===== src/rtl/mul_unit_if.sv =====
// Request/result bundle between the issue logic and the multiply unit.
// master drives operands and Start; slave returns Busy/Done/result/flags.
interface mul_unit_if #(
  parameter int WIDTH = 32
);
  logic             Start;
  logic             Long;
  logic             Signed;
  logic             Accumulate;
  logic [WIDTH-1:0] Rm;
  logic [WIDTH-1:0] Rs;
  logic [WIDTH-1:0] AccHi;
  logic [WIDTH-1:0] AccLo;
  logic             Busy;
  logic             Done;
  logic [WIDTH-1:0] ResultHi;
  logic [WIDTH-1:0] ResultLo;
  logic             FlagN;
  logic             FlagZ;

  modport master (
    output Start, Long, Signed, Accumulate,
    output Rm, Rs, AccHi, AccLo,
    input  Busy, Done, ResultHi, ResultLo,
    input  FlagN, FlagZ
  );

  modport slave (
    input  Start, Long, Signed, Accumulate,
    input  Rm, Rs, AccHi, AccLo,
    output Busy, Done, ResultHi, ResultLo,
    output FlagN, FlagZ
  );
endinterface


===== src/rtl/mul_unit.sv =====
// Iterative radix-2 shift-add multiply / multiply-accumulate unit.
// Signed long ops multiply magnitudes and negate the product at the end.
module mul_unit #(
  parameter int WIDTH = 32
) (
  input logic       CLK,
  input logic       RESETn,
  mul_unit_if.slave bus
);
  localparam int CW = $clog2(WIDTH);
  localparam int W2 = 2 * WIDTH;

  typedef enum logic [1:0] {
    IDLE,
    CALC,
    FINAL
  } state_t;

  state_t           state;
  logic [CW-1:0]    cnt;
  logic             long_q;
  logic             acc_q;
  logic             neg_q;
  logic [WIDTH-1:0] acc_hi;
  logic [WIDTH-1:0] acc_lo;
  logic [WIDTH-1:0] mplier;
  logic [W2-1:0]    mcand;
  logic [W2-1:0]    prod;

  logic             busy;
  logic             done;
  logic [WIDTH-1:0] res_hi;
  logic [WIDTH-1:0] res_lo;
  logic             flag_n;
  logic             flag_z;

  logic             sgn_long;
  logic [WIDTH-1:0] rm_mag;
  logic [WIDTH-1:0] rs_mag;
  logic [W2-1:0]    prod_s;
  logic [W2-1:0]    acc_w;
  logic [W2-1:0]    sum;

  assign sgn_long = bus.Signed & bus.Long;
  // 0x80000000 negates to itself, which is 2^31 read unsigned
  assign rm_mag = (sgn_long & bus.Rm[WIDTH-1]) ? -bus.Rm : bus.Rm;
  assign rs_mag = (sgn_long & bus.Rs[WIDTH-1]) ? -bus.Rs : bus.Rs;

  always_comb begin
    prod_s = neg_q ? -prod : prod;
    acc_w  = long_q ? {acc_hi, acc_lo}
                    : {{WIDTH{1'b0}}, acc_lo};
    sum    = acc_q ? prod_s + acc_w : prod_s;
  end

  always_ff @(posedge CLK or negedge RESETn) begin
    if (!RESETn) begin
      state  <= IDLE;
      cnt    <= '0;
      long_q <= 1'b0;
      acc_q  <= 1'b0;
      neg_q  <= 1'b0;
      acc_hi <= '0;
      acc_lo <= '0;
      mplier <= '0;
      mcand  <= '0;
      prod   <= '0;
      busy   <= 1'b0;
      done   <= 1'b0;
      res_hi <= '0;
      res_lo <= '0;
      flag_n <= 1'b0;
      flag_z <= 1'b0;
    end else begin
      done <= 1'b0;
      unique case (state)
        IDLE: begin
          if (bus.Start) begin
            long_q <= bus.Long;
            acc_q  <= bus.Accumulate;
            neg_q  <= sgn_long & (bus.Rm[WIDTH-1] ^ bus.Rs[WIDTH-1]);
            acc_hi <= bus.AccHi;
            acc_lo <= bus.AccLo;
            mcand  <= {{WIDTH{1'b0}}, rm_mag};
            mplier <= rs_mag;
            prod   <= '0;
            cnt    <= '0;
            busy   <= 1'b1;
            state  <= CALC;
          end
        end
        CALC: begin
          if (mplier[0]) prod <= prod + mcand;
          mcand  <= mcand << 1;
          mplier <= mplier >> 1;
          cnt    <= cnt + CW'(1);
          if (cnt == CW'(WIDTH - 1)) state <= FINAL;
        end
        FINAL: begin
          res_lo <= sum[WIDTH-1:0];
          res_hi <= long_q ? sum[W2-1:WIDTH] : '0;
          flag_n <= long_q ? sum[W2-1] : sum[WIDTH-1];
          flag_z <= long_q ? (sum == '0)
                           : (sum[WIDTH-1:0] == '0);
          done   <= 1'b1;
          busy   <= 1'b0;
          state  <= IDLE;
        end
        default: state <= IDLE;
      endcase
    end
  end

  assign bus.Busy     = busy;
  assign bus.Done     = done;
  assign bus.ResultHi = res_hi;
  assign bus.ResultLo = res_lo;
  assign bus.FlagN    = flag_n;
  assign bus.FlagZ    = flag_z;
endmodule


===== src/flat_wrapper.sv =====
// flat-port wrapper written by rule: the top's interface ports become plain ports
module mul_unit_flat 
#(
  parameter int WIDTH = 32
)
  (CLK, RESETn, bus_Start, bus_Long, bus_Signed, bus_Accumulate, bus_Rm, bus_Rs, bus_AccHi, bus_AccLo, bus_Busy, bus_Done, bus_ResultHi, bus_ResultLo, bus_FlagN, bus_FlagZ);
  mul_unit_if #(.WIDTH(WIDTH)) bus_i ();
  input logic CLK;
  input logic RESETn;
  input wire logic [$bits(bus_i.Start)-1:0] bus_Start;
  input wire logic [$bits(bus_i.Long)-1:0] bus_Long;
  input wire logic [$bits(bus_i.Signed)-1:0] bus_Signed;
  input wire logic [$bits(bus_i.Accumulate)-1:0] bus_Accumulate;
  input wire logic [$bits(bus_i.Rm)-1:0] bus_Rm;
  input wire logic [$bits(bus_i.Rs)-1:0] bus_Rs;
  input wire logic [$bits(bus_i.AccHi)-1:0] bus_AccHi;
  input wire logic [$bits(bus_i.AccLo)-1:0] bus_AccLo;
  output wire logic [$bits(bus_i.Busy)-1:0] bus_Busy;
  output wire logic [$bits(bus_i.Done)-1:0] bus_Done;
  output wire logic [$bits(bus_i.ResultHi)-1:0] bus_ResultHi;
  output wire logic [$bits(bus_i.ResultLo)-1:0] bus_ResultLo;
  output wire logic [$bits(bus_i.FlagN)-1:0] bus_FlagN;
  output wire logic [$bits(bus_i.FlagZ)-1:0] bus_FlagZ;
  assign bus_i.Start = bus_Start;
  assign bus_i.Long = bus_Long;
  assign bus_i.Signed = bus_Signed;
  assign bus_i.Accumulate = bus_Accumulate;
  assign bus_i.Rm = bus_Rm;
  assign bus_i.Rs = bus_Rs;
  assign bus_i.AccHi = bus_AccHi;
  assign bus_i.AccLo = bus_AccLo;
  assign bus_Busy = bus_i.Busy;
  assign bus_Done = bus_i.Done;
  assign bus_ResultHi = bus_i.ResultHi;
  assign bus_ResultLo = bus_i.ResultLo;
  assign bus_FlagN = bus_i.FlagN;
  assign bus_FlagZ = bus_i.FlagZ;
  mul_unit #(.WIDTH(WIDTH)) u_core (.CLK(CLK), .RESETn(RESETn), .bus(bus_i));
endmodule

===== config.mk =====
export PLATFORM = ihp-sg13g2
export DESIGN_NAME = mul_unit_flat
export DESIGN_NICKNAME = d
export VERILOG_FILES = /design/src/rtl/mul_unit_if.sv /design/src/rtl/mul_unit.sv /design/src/flat_wrapper.sv
export SDC_FILE = /design/constraint.sdc
export NUM_CORES = 1
export LEC_CHECK = 0
export BUFFER_PORTS_ARGS = -buffer_cell sg13g2_buf_2
export CORE_MARGIN = 24
export CORE_UTILIZATION = 63
export DETAILED_ROUTE_END_ITERATION = 8
export PLACE_DENSITY_LB_ADDON = 0.05
export SLEW_MARGIN = 20
export SYNTH_ARGS = -nofsm -noshare
export SYNTH_HDL_FRONTEND = slang
export SYNTH_SLANG_ARGS = --single-unit

===== constraint.sdc =====
create_clock -name CLK -period 5.1 [get_ports CLK]
set_clock_uncertainty 0.15 [all_clocks]
set_input_delay 0.255 -clock CLK [delete_from_list [all_inputs] [get_ports CLK]]
set_output_delay 0.255 -clock CLK [all_outputs]
set_load 0.1 [all_outputs]

Word-level counts from Yosys, hierarchy flattened
Index checks and enable logic that the tools add are counted.
- flip-flop bits (word level): 302
- bits of input ports: 134
- output and inout port bits: 68
- word-level logic and storage cells: 66
- add/sub/neg operators: 6
- equality and inequality tests: 6
- multiplexer cells: 23
- bitwise operators: 5
- reduce and logical (&&, ||, !) cells: 10
- operators with widths (kind ; number):
    two-way mux 64 bit ; 6
    one-hot mux 64 bit (2 select lines) ; 2
    adder 64 bit ; 2
    two-way mux 32 bit ; 4
    logical NOT 64 bit ; 1
    negation 32 bit ; 2
    negation 64 bit ; 1
    one-hot mux 32 bit (2 select lines) ; 1
    logical NOT 32 bit ; 1
    one-hot mux 5 bit (2 select lines) ; 1
    AND reduction 2 bit ; 4
    adder 5 x 1 -> 5 bit, second input constant ; 1
    equality test 5 bit, second input constant ; 1
    two-way mux 5 bit ; 1
    AND 1 bit ; 4
    two-way mux 1 bit ; 4
    two-way mux 2 bit ; 2
    != test 2 x 1 -> 1 bit, second input constant ; 2
    one-hot mux 2 bit (2 select lines) ; 1
    nonzero test 2 bit ; 2
    AND reduction 3 bit ; 1
    equality test 2 x 1 -> 1 bit, second input constant ; 1
    equality test 2 bit, second input constant ; 1
    logical NOT 2 bit ; 1
    3 further kinds ; 3

Longest topological paths before layout
Gate-level depths: netlist of the first run.
- depth in word-level cells: 6
- depth in mapped cells: 39

Worst setup path after synthesis of the first run
OpenSTA, ideal clock, no wires.
- path type: register to register
- start point: register u_core.prod[0]
- end point: register u_core.flag_z (netlist: u_core.bus.FlagZ)
- arrival: 4.227 ns
- data required time: 4.822 ns
- slack: 0.595 ns
- cell stages (with the launch flop): 38
- buffers on the path: 7
- period minus slack after synthesis: 4.505 ns
- path through: dfrbpq_1 buf_8 or4_1 buf_4 or4_1 buf_4 or4_1 buf_1 a21oi_1 a21o_1 buf_1 nor2_1 a21o_1 or3_1 nand2b_1 a21oi_1 a21oi_1 o21ai_1 [... 2 more ...] o21ai_1 buf_4 a221oi_1 buf_2 o21ai_1 a21o_1 a221oi_1 o21ai_1 and2_1 o21ai_1 xnor2_1 nand2_2 xor2_1 or4_1 nor4_1 nand4_1 and2_1 o21ai_1
- word-level cells in the longest chain between the ends: 6
- elaborated cells on any way between the ends: 7
- those cells by class: 2 x add/sub; 3 x mux; 2 x reduce/logical
- ends and longest elaborated chain (what ; RTL line ; source):
    from (decl) ; mul_unit.sv:28 ; logic [W2-1:0] prod;
    from (signal assigned) ; mul_unit.sv:93 ; if (mplier[0]) prod <= prod + mcand;
    negation 64 bit ; mul_unit.sv:50 ; prod_s = neg_q ? -prod : prod;
    two-way mux 64 bit * ; mul_unit.sv:50 ;
    adder 64 bit ; mul_unit.sv:53 ; sum = acc_q ? prod_s + acc_w : prod_s;
    two-way mux 64 bit * ; mul_unit.sv:53 ;
    logical NOT 64 bit / logical NOT 32 bit (equally long branches) ; mul_unit.sv:103, mul_unit.sv:104 ;
    two-way mux 1 bit * ; mul_unit.sv:103 ; flag_z <= long_q ? (sum == '0)
    to (signal assigned) ; mul_unit.sv:103 ;
    to (decl) ; mul_unit.sv:35 ; logic flag_z;
Mark *: on every way between the ends. The rest lies on a longest branch, timed or not.
A chain may end at the register's enable or synchronous reset.

Worst setup path after layout of the first run
- start point: register u_core.prod[1]
- end point: register u_core.res_hi[29] (netlist: u_core.bus.ResultHi[29])
- word-level cells in the longest chain between the ends: 5
- ends and longest elaborated chain (what ; RTL line ; source):
    negation 64 bit ; mul_unit.sv:50 ;
    two-way mux 64 bit * ; mul_unit.sv:50 ;
    adder 64 bit ; mul_unit.sv:53 ;
    two-way mux 64 bit * ; mul_unit.sv:53 ;
    two-way mux 32 bit * ; mul_unit.sv:101 ; res_hi <= long_q ? sum[W2-1:WIDTH] : '0;
    to (signal assigned) ; mul_unit.sv:101 ;
    to (decl) ; mul_unit.sv:32 ; logic [WIDTH-1:0] res_hi;
Marked as above.

==> qor.csv, run 1 <==
stage,metric,value,unit
grt,global-route usage over all layers,0.132,
synth,post-synthesis register bit count,302,
placed_design,DP HPWL,85000,um
worst_setup_path,slowest CP cell,or4_1,
finish,layout cell share with drive strength beyond 1,0.0928,
floorplan,Die Ht,320,um
floorplan,full die area,103000,um^2
cts,latest clock arrival within the worst-skew pair,0.33,ns
worst_setup_path,Worst Setup Start Kind,flip-flop,
worst_setup_path,R2R Setup Slk,0.02,ns
floorplan,Well Taps,0,
flow_run,max_cap viols,0,
cts,clk slew on worst S/H paths,0.03,ns
synth,Compound-Gate Fraction of Synth Area,0.222,
pwr,leakage power total,1610,nW
cts,CTS buffer count,47,
sta,Fin. Hold Viols,0,
drt,Vias,26388,
grt,largest net degree at the start of global routing,9,
drt,Routed Antenna Nets,0,
worst_setup_path,Setup crit end kind,flip-flop,
sta,Setup TNS Final,0,ns
worst_setup_path,r2r startpoint,u_core.prod[1],
worst_setup_path,Critical Path RT,5.17,ns
synth,Area contributors post-synth,"dfrbpq_1 32%, o21ai_1 8.7%, xnor2_1 7.7%, nand2_1 6.4%, a21oi_1 5.5%",
drt,DRT Metal2 WL,49600,um
sta,fmax,197,MHz
worst_setup_path,CP max FO,7,
finish,Area Growth Syn to Fin,11.5,%
run_status,status,completed,
grt,first-pass GRT wire length,166000,um
grt,total grt overflow,0,
synth,XOR/XNOR Fraction of Synth Area,0.106,
floorplan,I/O Pins,202,
sta,Worst slew margin,0.831,
synth,Cells after Synth,3623,
worst_setup_path,reg2reg end,u_core.bus.ResultHi[29],
sta,RSZ-0062 raised after global routing,yes,
worst_hold_path,Hold EP,u_core.mplier[31],
floorplan,Die Wd,320,um
finish,most frequent cells in the layout,"447 x o21ai_1, 433 x buf_1, 405 x nand2_1",
synth,Simple-Gate Fraction of Synth Area,0.240,
drt,drt pass-1 iters,5,
drt,drt wl/cell,27.0,um
sta,worst setup margin,0.0239,ns
placed_design,Place WS,-0.0465,ns
sta,min cycle time layout,5.08,ns
drt,Remaining DRCs,0,
synth,"Cell Area, Synth",46700,um^2
floorplan,Initial Utilization,0.639,
worst_setup_path,"Arr. time, crit path",5.14,ns
placed_design,Port Buf Inserts,201,
drt,Vias/cell,6.62,
sta,final-report setup violation count,0,
finish,final net count,4122,
grt,initial antenna violation count,0,
cts,CTS Sinks,302,
synth,Yosys warning count,1,
synth,post-synth top area cell,dfrbpq_1,
worst_hold_path,Worst Hold Launch,bus_Rs[31],
cts,clock root cell,buf_8,
placed_design,final RePlAce weighted congestion,0.555,
cts,H-tree depth,3,
pwr,pwr/cell area,284,nW/um^2
worst_hold_path,Hold Crit Depth,4,
worst_setup_path,cell seen most often among critical-path stages,o21ai_1,
sta,final period utilization,0.995,
floorplan,core area,73000,um^2
sta,pins over their fanout limit,0,
worst_setup_path,worst r2r path cells,36,
worst_hold_path,worst hold path class,in2reg,
drt,Metal3 wire len,52100,um
cts,clk buf depth,3,
drt,DRT Wirelength,108000,um
synth,largest family of logic cells by synthesized area,simple AND/OR/NAND/NOR gates,
grt,number of global-route vias before repair,25298,
synth,post-synthesis sequential area ratio,0.317,
sta,max-slew violation count,0,
synth,post-synth top area share,0.317,
finish,"commonest non-fill, non-tap cell in the layout",o21ai_1,
drt,Starting DRT DRC Count,1876,
worst_setup_path,Critical Setup Path Class,reg2reg,
finish,diode count,0,
sta,Slew @ Worst Pin,0.424,ns
synth,mux contribution to synthesized area,0.0183,
synth,Synth cell types,34,
worst_setup_path,delay of the slowest critical-path stage,0.30,ns
drt,Metal4 wire len,5920,um
synth,syn nets,3757,
pwr,Max VDD drop,12.4,mV
cts,CTS tree,built,
floorplan,site row count,71,
synth,syn_area_per_cell,12.9,um^2
-- critical path: cells and delay by family, from the launching register on --
| family | cells | cell delay [ns] |
|---|---|---|
| compound gates | 21 | 2.54 |
| simple gates | 9 | 1.42 |
| buf+inv | 6 | 0.66 |
| flops | 1 | 0.19 |
-- power by group --
group          total (mW)  switching [mW]  internal, mW
Combinational        7.70            4.66          3.03
Clock                1.99           0.721          1.27
Sequential           5.12           0.713          4.41
Total                14.8            6.10          8.71
-- synth_stat cells, drive strengths merged --
master	number
xnor2	248
o21ai	447
nand4	33
and4	18
and3	23
buf	435
nor2b	51
nand3b	24
dfrbpq	302
nor3	91
nor2	278
nand2b	73
nand3	88
or3	33
nand2	413
xor2	93
a21oi	289
a221oi	58
a21o	142
nor4	43
a22oi	94
mux2	47
and2	57
inv	181
or2	46
or4	16
-- cells by family (layout without fill, tap and decap cells) --
family                    after synthesis  after routing
AOI/OAI and AO/OA                    1030           1030
xor gates and xnor gates              341            341
buffers and inverters                 616            982
DFF                                   302            302
muxes                                  47             47
and+or+nand+nor                      1287           1287
-- registers in the layout, indices dropped and copies added (netlist names) --
signal and flops:
u_core.mcand 64, u_core.acc_hi 32, u_core.mplier 32, u_core.long_q 1
u_core.state 2, u_core.neg_q 1, u_core.bus.ResultLo 32, u_core.bus.Busy 1
u_core.acc_lo 32, u_core.acc_q 1, u_core.bus.FlagZ 1, u_core.bus.Done 1
u_core.bus.ResultHi 32, u_core.cnt 5, u_core.bus.FlagN 1, u_core.prod 64
-- metrics by stage --
| stage | hold slack (ns) | cells | total power, mW | instance area [um^2] | utilization |
|---|---|---|---|---|---|
| after floorplan | 0.131 | 3623 | 10.6 | 46700 | - |
| after global placement | 0.120 | 3786 | 12.0 | 47900 | 0.656 |
| after detailed placement | 0.125 | 3786 | 12.3 | 47900 | 0.656 |
| after CTS | 0.00690 | 3907 | 14.3 | 51100 | 0.699 |
| after global routing | 0.0212 | 3989 | 15.7 | 52100 | 0.713 |
| final | 0.0445 | 3989 | 14.8 | 52100 | 0.713 |
-- layout make-up --
cell class              count  area [um^2]
multi-input cells        2705        27600
fillers                  3594        21000
flip-flops and latches    302        14800
repair buffers            751         6610
clock buffers              49         2030
inverters                 181          987
clock inverters             1         7.26
-- what timing repair did --
action	CTS	global route
pin swaps	3	103
hold buffers	68	0
gates resized for setup	1	71
setup buffers	3	82
hold endpoints to repair	68	0
endpoints found under the setup margin	2	11
-- how the worst max path moves through the flow --
stage / from / endpoint / slack (ns) / cells past startpoint
4_1_cts: u_core.prod[7] / u_core.prod[63] / 0.008 / 32
2_1_floorplan: u_core.prod[0] / u_core.bus.FlagZ / 0.60 / 37
3_3_place_gp: u_core.prod[2] / u_core.bus.FlagZ / 0.12 / 30
6_report: u_core.prod[1] / u_core.bus.ResultHi[29] / 0.02 / 36
5_1_grt: u_core.prod[1] / u_core.bus.FlagZ / -0.32 / 35
3_5_place_dp: u_core.prod[2] / u_core.bus.FlagZ / -0.05 / 33
-- layer usage --
| metal | global-route usage | vias up | share of wire |
|---|---|---|---|
| Metal5 | 0.000400 | - | 0.0016 |
| Metal4 | 0.00273 | 15 | 0.055 |
| Metal3 | 0.230 | 1058 | 0.48 |
| Metal2 | 0.301 | 12160 | 0.46 |
| Metal1 | - | 13155 | - |
No activity file was read; power rests on OpenSTA's default activity.
==> run 2, diff against run 1 <==
ABC_AREA = 1   (was unset)
CORE_UTILIZATION = 61   (was 63)
==> run 2 against run 1 <==
The run now ends with negative setup slack unresolved. Highest routed layer unchanged. Design area fell by 13%. Fmax fell by 4.9%. Total power fell by 8.3%. Combinational power fell by 14%. Wire length fell by 20%. Flip-flop and latch count did not move. Utilization rose by 0.37 points. Setup slack got worse by 0.26 ns.
==> qor.csv, run 2 <==
stage,metric,value,unit,change
synth,Area contributors post-synth,"dfrbpq_1 38%, nand2_1 12%, o21ai_1 9.2%, inv_1 6.2%, a21oi_1 6.0%",,
finish,final net count,3751,,-9.0%
finish,fin util,0.716,,+0.00375
pwr,Pint,7.99,mW,-8.3%
worst_setup_path,delay of the slowest critical-path stage,0.24,ns,-0.06 ns
worst_hold_path,Worst Hold Launch,bus_AccHi[3],,
sta,worst setup margin,-0.239,ns,-0.262 ns
placed_design,placed cell area,40800,um^2,-15%
drt,drt pass-1 iters,5,,unchanged
finish,Area Growth Syn to Fin,15.9,%,
pwr,Net Switching,5.58,mW,-8.4%
worst_setup_path,Critical Setup Path Class,reg2reg,,
placed_design,final RePlAce weighted congestion,0.561,,+1.1%
drt,Vias,21485,,-19%
cts,latest clock arrival within the worst-skew pair,0.32,ns,about the same
finish,"commonest non-fill, non-tap cell in the layout",nand2_1,,
sta,max-slew violation count,0,,unchanged
floorplan,Initial Utilization,0.618,,-0.0211
drt,drt wl/cell,23.9,um,-12%
sta,Worst slew margin,0.819,,-0.0118
worst_setup_path,Setup crit end kind,flip-flop,,
cts,clk slew on worst S/H paths,0.03,ns,about the same
sta,final period utilization,1.05,,+0.0515
synth,Main synth FF type,dfrbpq_1,,
pwr,Max VDD drop,10.1,mV,-18%
finish,diode count,0,,unchanged
synth,syn_area_per_cell,12.3,um^2,-4.6%
floorplan,full die area,90200,um^2,-12%
drt,Vias/cell,5.94,,-10%
finish,most frequent cells in the layout,"606 x nand2_1, 441 x inv_1, 395 x o21ai_1",,
pwr,pwr/cell area,301,nW/um^2,+5.9%
worst_setup_path,slowest CP cell,xnor2_1,,
grt,global-route usage over all layers,0.121,,-0.0108
pwr,clock network fraction of total power,0.144,,+0.010
finish,layout cell share with drive strength beyond 1,0.114,,+0.0217
synth,post-synthesis register bit count,302,,unchanged
sta,Slew @ Worst Pin,0.454,ns,+0.0295 ns
sta,fmax,187,MHz,-4.9%
drt,Remaining DRCs,0,,unchanged
sta,hold slack final,0.0327,ns,-0.0118 ns
sta,final-report setup violation count,5,,+5
pwr,Gate power share,0.488,,-0.032
finish,Largest regs,"u_core.mcand x64, u_core.prod x64",,
placed_design,Port Buf Inserts,201,,unchanged
grt,number of global-route vias before repair,20864,,-18%
finish,final instance area,45000,um^2,-13%
cts,H-tree depth,3,,unchanged
synth,commonest cells in the synthesized netlist,"644 x nand2_1, 445 x inv_1, 395 x o21ai_1, 302 x dfrbpq_1, 301 x nor2_1",,
worst_setup_path,Worst Setup Start Kind,flip-flop,,
pwr,sw frac,0.411,,about the same
drt,Routed Antenna Nets,0,,unchanged
worst_hold_path,worst hold path class,in2reg,,
floorplan,Die Ht,300,um,-6.2%
sta,Fin. Hold Viols,0,,unchanged
floorplan,site row count,66,,-7.0%
grt,total grt overflow,0,,unchanged
floorplan,Die Wd,300,um,-6.2%
synth,post-synth top area cell,dfrbpq_1,,
cts,CTS Sinks,302,,unchanged
synth,"Cell Area, Synth",38900,um^2,-17%
sta,pins over their fanout limit,0,,unchanged
pwr,leakage power total,1370,nW,-15%
grt,first-pass GRT wire length,133000,um,-20%
worst_setup_path,"Arr. time, crit path",5.39,ns,+0.25 ns
pwr,Reg power frac,0.368,,+0.022
cts,clk buf depth,3,,unchanged
synth,post-synthesis sequential area ratio,0.381,,+0.0638
cts,CTS tree,built,,
flow_run,max_cap viols,0,,unchanged
placed_design,DP HPWL,67900,um,-20%
floorplan,I/O Pins,202,,unchanged
worst_setup_path,r2r startpoint,u_core.prod[1],,
synth,Synth cell types,35,,+2.9%
synth,syn nets,3294,,-12%
pwr,total power,13.6,mW,-8.3%
finish,filler instances,3105,,-14%
sta,RSZ-0062 raised after global routing,yes,,
run_status,failing checks,negative setup slack,,
run_status,status,"complete, but fails checks",,
drt,DRT Wirelength,86400,um,-20%
placed_design,dpl cells,3396,,-10%
grt,largest net degree at the start of global routing,9,,unchanged
cts,CTS buffer count,47,,unchanged
synth,Yosys warning count,1,,unchanged
worst_setup_path,Critical Path RT,5.16,ns,about the same
floorplan,core area,62900,um^2,-14%
worst_setup_path,cell seen most often among critical-path stages,nor2_2,,
floorplan,Well Taps,0,,unchanged
grt,initial antenna violation count,0,,unchanged
synth,Cells after Synth,3160,,-13%
worst_setup_path,CP max FO,4,,-3
finish,Post-Layout Cell Count,3618,,-9.3%
sta,min cycle time layout,5.34,ns,+0.262 ns
cts,clock root cell,buf_8,,
synth,most common cell in the synthesized netlist,nand2_1,,
worst_setup_path,Setup crit start,u_core.prod[1],,
synth,post-synth top area share,0.381,,+0.0638
drt,Starting DRT DRC Count,1391,,-26%
## run 2: area by class of cell
type / count / area (um^2) / share of cell area
multi-input cells: 2240 / 20600 / 0.456
flip-flops and latches: 302 / 14800 / 0.329
repair buffers: 575 / 5180 / 0.115
inverters: 451 / 2470 / 0.0549
clock buffers: 49 / 2030 / 0.0450
clock inverters: 1 / 7.26 / 0.000161
## run 2: layer usage
metal / wire (um) / vias up / global-route usage
Metal1: - / 11147 / -
Metal2: 41100 / 9603 / 0.277
Metal3: 41000 / 727 / 0.210
Metal4: 4160 / 8 / 0.00291
Metal5: 66 / - / 0.000537
## run 2: per-stage QoR
| stage | TNS [ns] | worst slack [ns] |
|---|---|---|
| 2_1_floorplan | 0 | 0.481 |
| 3_3_place_gp | 0 | 0.201 |
| 3_5_place_dp | -0.139 | -0.122 |
| 4_1_cts | 0 | 0.0000315 |
| 5_1_grt | -6.53 | -0.734 |
| 6_report | -0.699 | -0.239 |
## run 2: cells by family after synthesis
group / share of synthesized area
compound gates: 0.167
xor+xnor: 0.0669
simple gates: 0.276
buf+inv: 0.0975
flops: 0.381
mux: 0.0117
## run 2: worst paths after layout
path	cells past startpoint	slack, ns	end
setup / recovery	47	-0.24	u_core.bus.FlagZ
hold / removal	3	0.03	u_core.acc_hi[3]
setup reg to reg	47	-0.24	u_core.bus.FlagZ
hold reg to reg	2	0.14	u_core.bus.ResultHi[25]
max in group asynchronous	9	2.91	u_core.bus.ResultHi[13]
min in group asynchronous	2	0.37	u_core.mplier[3]
## run 2: critical path, delay by kind of cell, from the launching register on
| kind | cells | cell delay [ns] |
|---|---|---|
| flops | 1 | 0.18 |
| simple gates | 39 | 3.96 |
| compound gates | 5 | 0.55 |
| buf+inv | 2 | 0.14 |
| xor+xnor | 1 | 0.24 |
## run 2: power by group through the flow
stage               sequential (mW)  combinational (mW)  clock [mW]
finish                         4.99                6.62        1.96
detailed placement             5.00                6.17           0
CTS                            4.98                6.26        1.96
floorplan                      5.48                4.19           0
global placement               4.98                6.00           0
global route                   5.07                7.30        2.06
## run 2: repair_timing
item,CTS,global route
pin swaps,10,48
gates cloned,0,0
setup buffers,30,74
hold endpoints to repair,69,1
resized for setup,1,75
hold buffers,68,1
setup endpoints to repair,3,35
